`src/rtl/celda_tipica_pkg.sv`:
```
// Shared state encoding and next-state function for the iterative magnitude comparator cell.
package celda_tipica_pkg;

  localparam int unsigned STATE_W = 2;

  typedef enum logic [STATE_W-1:0] {
    STATE_EQ = 2'b01,
    STATE_GT = 2'b10,
    STATE_LT = 2'b11
  } state_e;

  // GT and LT are absorbing; EQ and the illegal 00 code both resolve on the bit pair.
  function automatic state_e next_state(input logic [STATE_W-1:0] st,
                                        input logic a,
                                        input logic b);
    state_e r;
    r = STATE_EQ;
    if (st == STATE_GT) begin
      r = STATE_GT;
    end else if (st == STATE_LT) begin
      r = STATE_LT;
    end else begin
      case ({a, b})
        2'b01:   r = STATE_LT;
        2'b10:   r = STATE_GT;
        default: r = STATE_EQ;
      endcase
    end
    return r;
  endfunction

endpackage

```
`src/rtl/celda_tipica_ns.sv`:
```
// Purely combinational next-state logic of one comparator cell.
module celda_tipica_ns
  import celda_tipica_pkg::*;
(
  input  logic [STATE_W-1:0] st_i,
  input  logic               a_i,
  input  logic               b_i,
  output logic [STATE_W-1:0] nst_o
);

  assign nst_o = next_state(st_i, a_i, b_i);

endmodule

```
`src/rtl/celda_tipica.sv`:
```
// Comparator cell: reset-free chained next-state path plus a bit-serial state register
// that reuses the same next-state logic to compare words one bit per clock, MSB first.
module celda_tipica
  import celda_tipica_pkg::*;
(
  input  logic               clk,
  input  logic               rst_n,
  input  logic               p,
  input  logic               q,
  input  logic               Ai,
  input  logic               Bi,
  output logic               P,
  output logic               Q,
  input  logic               ser_start,
  input  logic               ser_en,
  output logic [STATE_W-1:0] ser_st,
  output logic               eq,
  output logic               gt,
  output logic               lt
);

  logic [STATE_W-1:0] chain_nst;
  logic [STATE_W-1:0] ser_base;
  logic [STATE_W-1:0] ser_nst;
  state_e             ser_st_q;
  state_e             ser_st_d;

  celda_tipica_ns u_ns_chain (
    .st_i  ({p, q}),
    .a_i   (Ai),
    .b_i   (Bi),
    .nst_o (chain_nst)
  );

  assign P = chain_nst[1];
  assign Q = chain_nst[0];

  // A start evaluates from EQ, so prior history is discarded even when ser_en is also high.
  assign ser_base = ser_start ? STATE_EQ : ser_st_q;

  celda_tipica_ns u_ns_ser (
    .st_i  (ser_base),
    .a_i   (Ai),
    .b_i   (Bi),
    .nst_o (ser_nst)
  );

  always_comb begin
    ser_st_d = ser_st_q;
    if (ser_start || ser_en) begin
      ser_st_d = state_e'(ser_nst);
    end
  end

  always_ff @(posedge clk) begin
    if (!rst_n) begin
      ser_st_q <= STATE_EQ;
    end else begin
      ser_st_q <= ser_st_d;
    end
  end

  assign ser_st = ser_st_q;
  assign eq     = (ser_st_q == STATE_EQ);
  assign gt     = (ser_st_q == STATE_GT);
  assign lt     = (ser_st_q == STATE_LT);

endmodule

```
`config.mk`:
```
export PLATFORM = asap7
export DESIGN_NAME = celda_tipica
export DESIGN_NICKNAME = d
export VERILOG_FILES = /design/src/rtl/celda_tipica_pkg.sv /design/src/rtl/celda_tipica_ns.sv /design/src/rtl/celda_tipica.sv
export SDC_FILE = /design/constraint.sdc
export NUM_CORES = 1
export LEC_CHECK = 0
export CAP_MARGIN = 40
export CELL_PAD_IN_SITES_DETAIL_PLACEMENT = 2
export CELL_PAD_IN_SITES_GLOBAL_PLACEMENT = 2
export CORE_AREA = 0.8 0.8 4.9 5.1
export CORNER = BC
export DETAILED_ROUTE_END_ITERATION = 7
export DIE_AREA = 0 0 5.7 5.9
export DONT_BUFFER_PORTS = 1
export PLACE_DENSITY = 0.5
export SLEW_MARGIN = 20
export SYNTH_ARGS = -nofsm -noshare
export SYNTH_HDL_FRONTEND = slang
export SYNTH_SLANG_ARGS = --single-unit
```
`constraint.sdc`:
```
# times in ps, capacitances in fF
create_clock -name clk -period 310 [get_ports clk]
set_input_delay 0 -clock clk [delete_from_list [all_inputs] [get_ports clk]]
set_output_delay 0 -clock clk [all_outputs]
set_load 5 [all_outputs]
```
Word-level counts from Yosys, hierarchy flattened:

Cells that the tools add are included.
W data, S select, Z words.

* multiplexer cells: 6
* reduce and logical (&&, ||, !) cells: 1
* equal/unequal tests: 9

Operators by type and width (count)
* $eq A2 B2 Y1 const B: 7
* $mux W2: 5
* $eq A2 B1 Y1 const B: 2
* $pmux W2 S2: 1
* $logic_or A1 B1 Y1: 1

* output and inout bits: 7
* flip-flop bits (word level): 2
* input port bits: 8
* logic and storage cells: 17

Depth between registers and ports, before layout:

* depth in word-level cells: 4
* mapped depth: 3
* mapped depth without buffers: 3

By module:

Synthesis repeated with hierarchy kept, for this count alone.

* cells, all modules: 28
* area total of the unflattened synthesis: 3.062 um2

By module, submodules not included
* celda_tipica: instances 1, area an instance 2.012 um2, cells an instance 16
* celda_tipica_ns: instances 2, area an instance 0.525 um2, cells an instance 6

Least setup slack after synthesis:

Ideal clock, no wire load.

* path kind: reg2reg
* start point: reg ser_st_q[1] (netlist: ser_st[1])
* end point: reg ser_st_q[1] (netlist: ser_st[1])
* data arrival time: 93.6 ps
* buffers on the path: 0
* cell stages (with the launch flop): 3
* setup slack: 201.0 ps
* setup time: 15.4 ps
* cell sequence: DFFHQNx1 > INVx1 > AO32x1

* longest elaborated chain between the ends: 4
* elaborated cells between the ends (all ways): 5
* classes of those cells: eq/ne (2); mux (3)

RTL lines
* from (decl): RTL line celda_tipica.sv:25 `state_e ser_st_q;`
* from (signal assigned): RTL line celda_tipica.sv:59 `ser_st_q <= ser_st_d;`
* $mux W2 (*): RTL line celda_tipica.sv:39 `assign ser_base = ser_start ? STATE_EQ : ser_st_q;`
* $eq A2 B2 Y1: RTL line celda_tipica_pkg.sv:20 `end else if (st == STATE_LT) begin`
* $mux W2: RTL line celda_tipica_pkg.sv:20
* $mux W2 (*): RTL line celda_tipica_pkg.sv:18 `if (st == STATE_GT) begin`

Every way passes the cells marked *; elsewhere a longest branch is shown, timed or not.
A chain may end at the register's enable or synchronous reset.

Worst setup path in the final report:

* start point: reg ser_st_q[1] (netlist: ser_st[1])
* end point: out gt

* longest elaborated chain between the ends: 1

RTL lines
* $eq A2 B2 Y1: RTL line celda_tipica.sv:65 `assign gt = (ser_st_q == STATE_GT);`
* to (decl): RTL line celda_tipica.sv:18 `output logic gt,`

No other way between the ends.

==> run summary <==
status -> complete, no violations
CTS H-Tree Depth -> 1
placed cells -> 51
number of synthesis warnings -> 1
post-layout instance area -> 3.62 sq um
Final TNS setup -> 0 ps
RSZ-0062 raised after global routing -> false
f_max -> 7850 MHz
pin count of the biggest net entering global routing -> 5
synthesized area -> 2.16 sq um
final core occ -> 22.0%
die area -> 33.6 sq um
pwr dens -> 11700 nW/um^2
# clock sinks -> 2
worst min path class -> input pin to register
Mapped Cells -> 21
combinational family with the most area after synthesis -> simple AND/OR/NAND/NOR gates
total wire length -> 60 um
Setup crit start -> ser_st[1]
Post-CTS Setup Repair Bufs -> 0
vias in the first global route -> 251
TritonCTS clock tree -> built
XOR/XNOR Fraction of Synth Area -> 7.43%
M3 wire len -> 28 um
clock skew -> 0.268 ps
commonest non-fill, non-tap cell in the layout -> BUFx2
TritonRoute pass-1 iters -> 1
nets@finish -> 39
via/cell ratio -> 3.66
hold slack -> 6.13 ps
share of cells above drive strength 1 -> 51.7%
synth unique cells -> 12
Compound-Gate Fraction of Synth Area -> 25.0%
hold path startpoint -> ser_en
Post-Place Worst Slack -> 196 ps
Antenna Nets Post-Route -> 0
Max FO, Critical Path -> 4
row cnt -> 15
n_diodes -> 0
RR Startpoint -> ser_st[1]
count of cells resized by post-cts repair -> 0
area of the multi-input gates -> 1.31 sq um
M4 routed WL -> 3 um
Vias -> 216
Synthesized Nets -> 29
Crit. End Element -> output port
first-pass GRT wire length -> 97 um
fin. max-slew vios -> 0
worst path required time -> 310 ps
die width -> 5.70 um
P_leak -> 1.84 nW
most frequent cells in the layout -> BUFx2, INVx1
initial core utilization -> 13.2%
setup ws final -> 183 ps
Post-Syn Area per Cell -> 0.103 sq um
CTS Buf Count -> 3
max reg flops -> 2
Root Buffer -> BUFx2
Die H -> 5.90 um
Placed Instance Area -> 3.03 sq um
Filler cells -> 98
area delta synth->final -> 67.6%
fin crit period -> 127 ps
total gr overflow -> 0
Register Area -> 0.583 sq um
Slew @ Worst Pin -> 44.9 ps
max_cap viols -> 0
Critical Path Start Type -> register
Final setup violation count -> 0
gpl congestion -> 0.458
Seq/Total Area, Yosys -> 27.0%
M2 wire length -> 16 um
insertion delay to the later sink of the worst-skew pair -> 24 ps
Final Cycle Share -> 41.1%
register bit total from synthesis -> 2
Post-DP HPWL -> 49.3 um
core area -> 16.4 sq um
Crit Path Category -> register to output port
simple-gate portion of the synthesized area -> 28.4%
DR WL/cell -> 1.02 um
Final Power -> 0.0422 mW
clock slew at reported path FFs -> 5 ps
max_slew headroom -> 86.0%
final hold vios -> 0
Worst EP arrival -> 127 ps
post-synthesis adder-cell area fraction -> 0%
io pins -> 15
Finished Layout Cells -> 59
Max Root-Sink Buffers -> 2
DRC -> 0
PortBufs -> 0
VDD IR max -> 2.44 mV
1st-iter DRT viols -> 0
Tot GR Track Use -> 2.53%
[repair_timing]
item / in CTS / in global routing
hold endpoints to repair: 2 / 0
endpoints found under the setup margin: 0 / 0
hold buffers: 5 / 0
[path summary, 6_finish.rpt]
check | endpoint | cells past startpoint | slack (ps)
setup / recovery | gt | 2 | 183
hold / removal | ser_st[1] | 3 | 6
setup reg to reg | ser_st[1] | 3 | 186
hold reg to reg | ser_st[0] | 3 | 67
[cell families (layout without fill, tap and decap cells)]
kind of cell / count (synthesis) / after routing
XOR/XNOR: 1 / 1
AO/OA/AOI/OAI: 5 / 5
AND/OR/NAND/NOR: 7 / 7
flip-flops: 2 / 2
buffers and inverters: 6 / 14
[synthesized netlist by cell type]
| library cell | instances | share of area, % |
|---|---|---|
| AO32x1 | 1 | 5.4 |
| OA21x2 | 2 | 9.5 |
| NAND2x1 | 1 | 4.1 |
| OR2x2 | 1 | 4.1 |
| INVx1 | 6 | 12 |
| AO21x2 | 1 | 4.7 |
| OR3x1 | 2 | 8.1 |
| DFFHQNx1 | 2 | 27 |
| NOR2x1 | 1 | 4.1 |
| AOI21x1 | 1 | 5.4 |
| XOR2x2 | 1 | 7.4 |
| AND2x2 | 2 | 8.1 |
[critical path, cell delays in order (launching register included)]
cell and delay [ps]:
DFFHQNx1 46, INVx1 27, AND2x2 30
[power breakdown]
| part | internal [mW] | switching [mW] |
|---|---|---|
| registers | 0.0108 | 0.00105 |
| clock network | 0.0126 | 0.00508 |
| logic | 0.00515 | 0.00746 |
| total | 0.0286 | 0.0136 |
[layer usage]
layer | share of wire [%] | track usage, % | vias up
M1 | - | - | 82
M5 | 18 | 3.42 | 0
M3 | 47 | 4.83 | 19
M7 | 0 | 0 | -
M4 | 5.0 | 1.11 | 13
M2 | 27 | 3.43 | 102
M6 | 0 | 0 | 0
[layout make-up]
cell class	instances	share of cell area, %
tap	30	24.2
multi-input combinational	13	36.3
timing repair buffer	5	10.1
sequential	2	16.1
clock buffer	3	6.05
inverter	6	7.26
(Power assumes the default switching activity.)
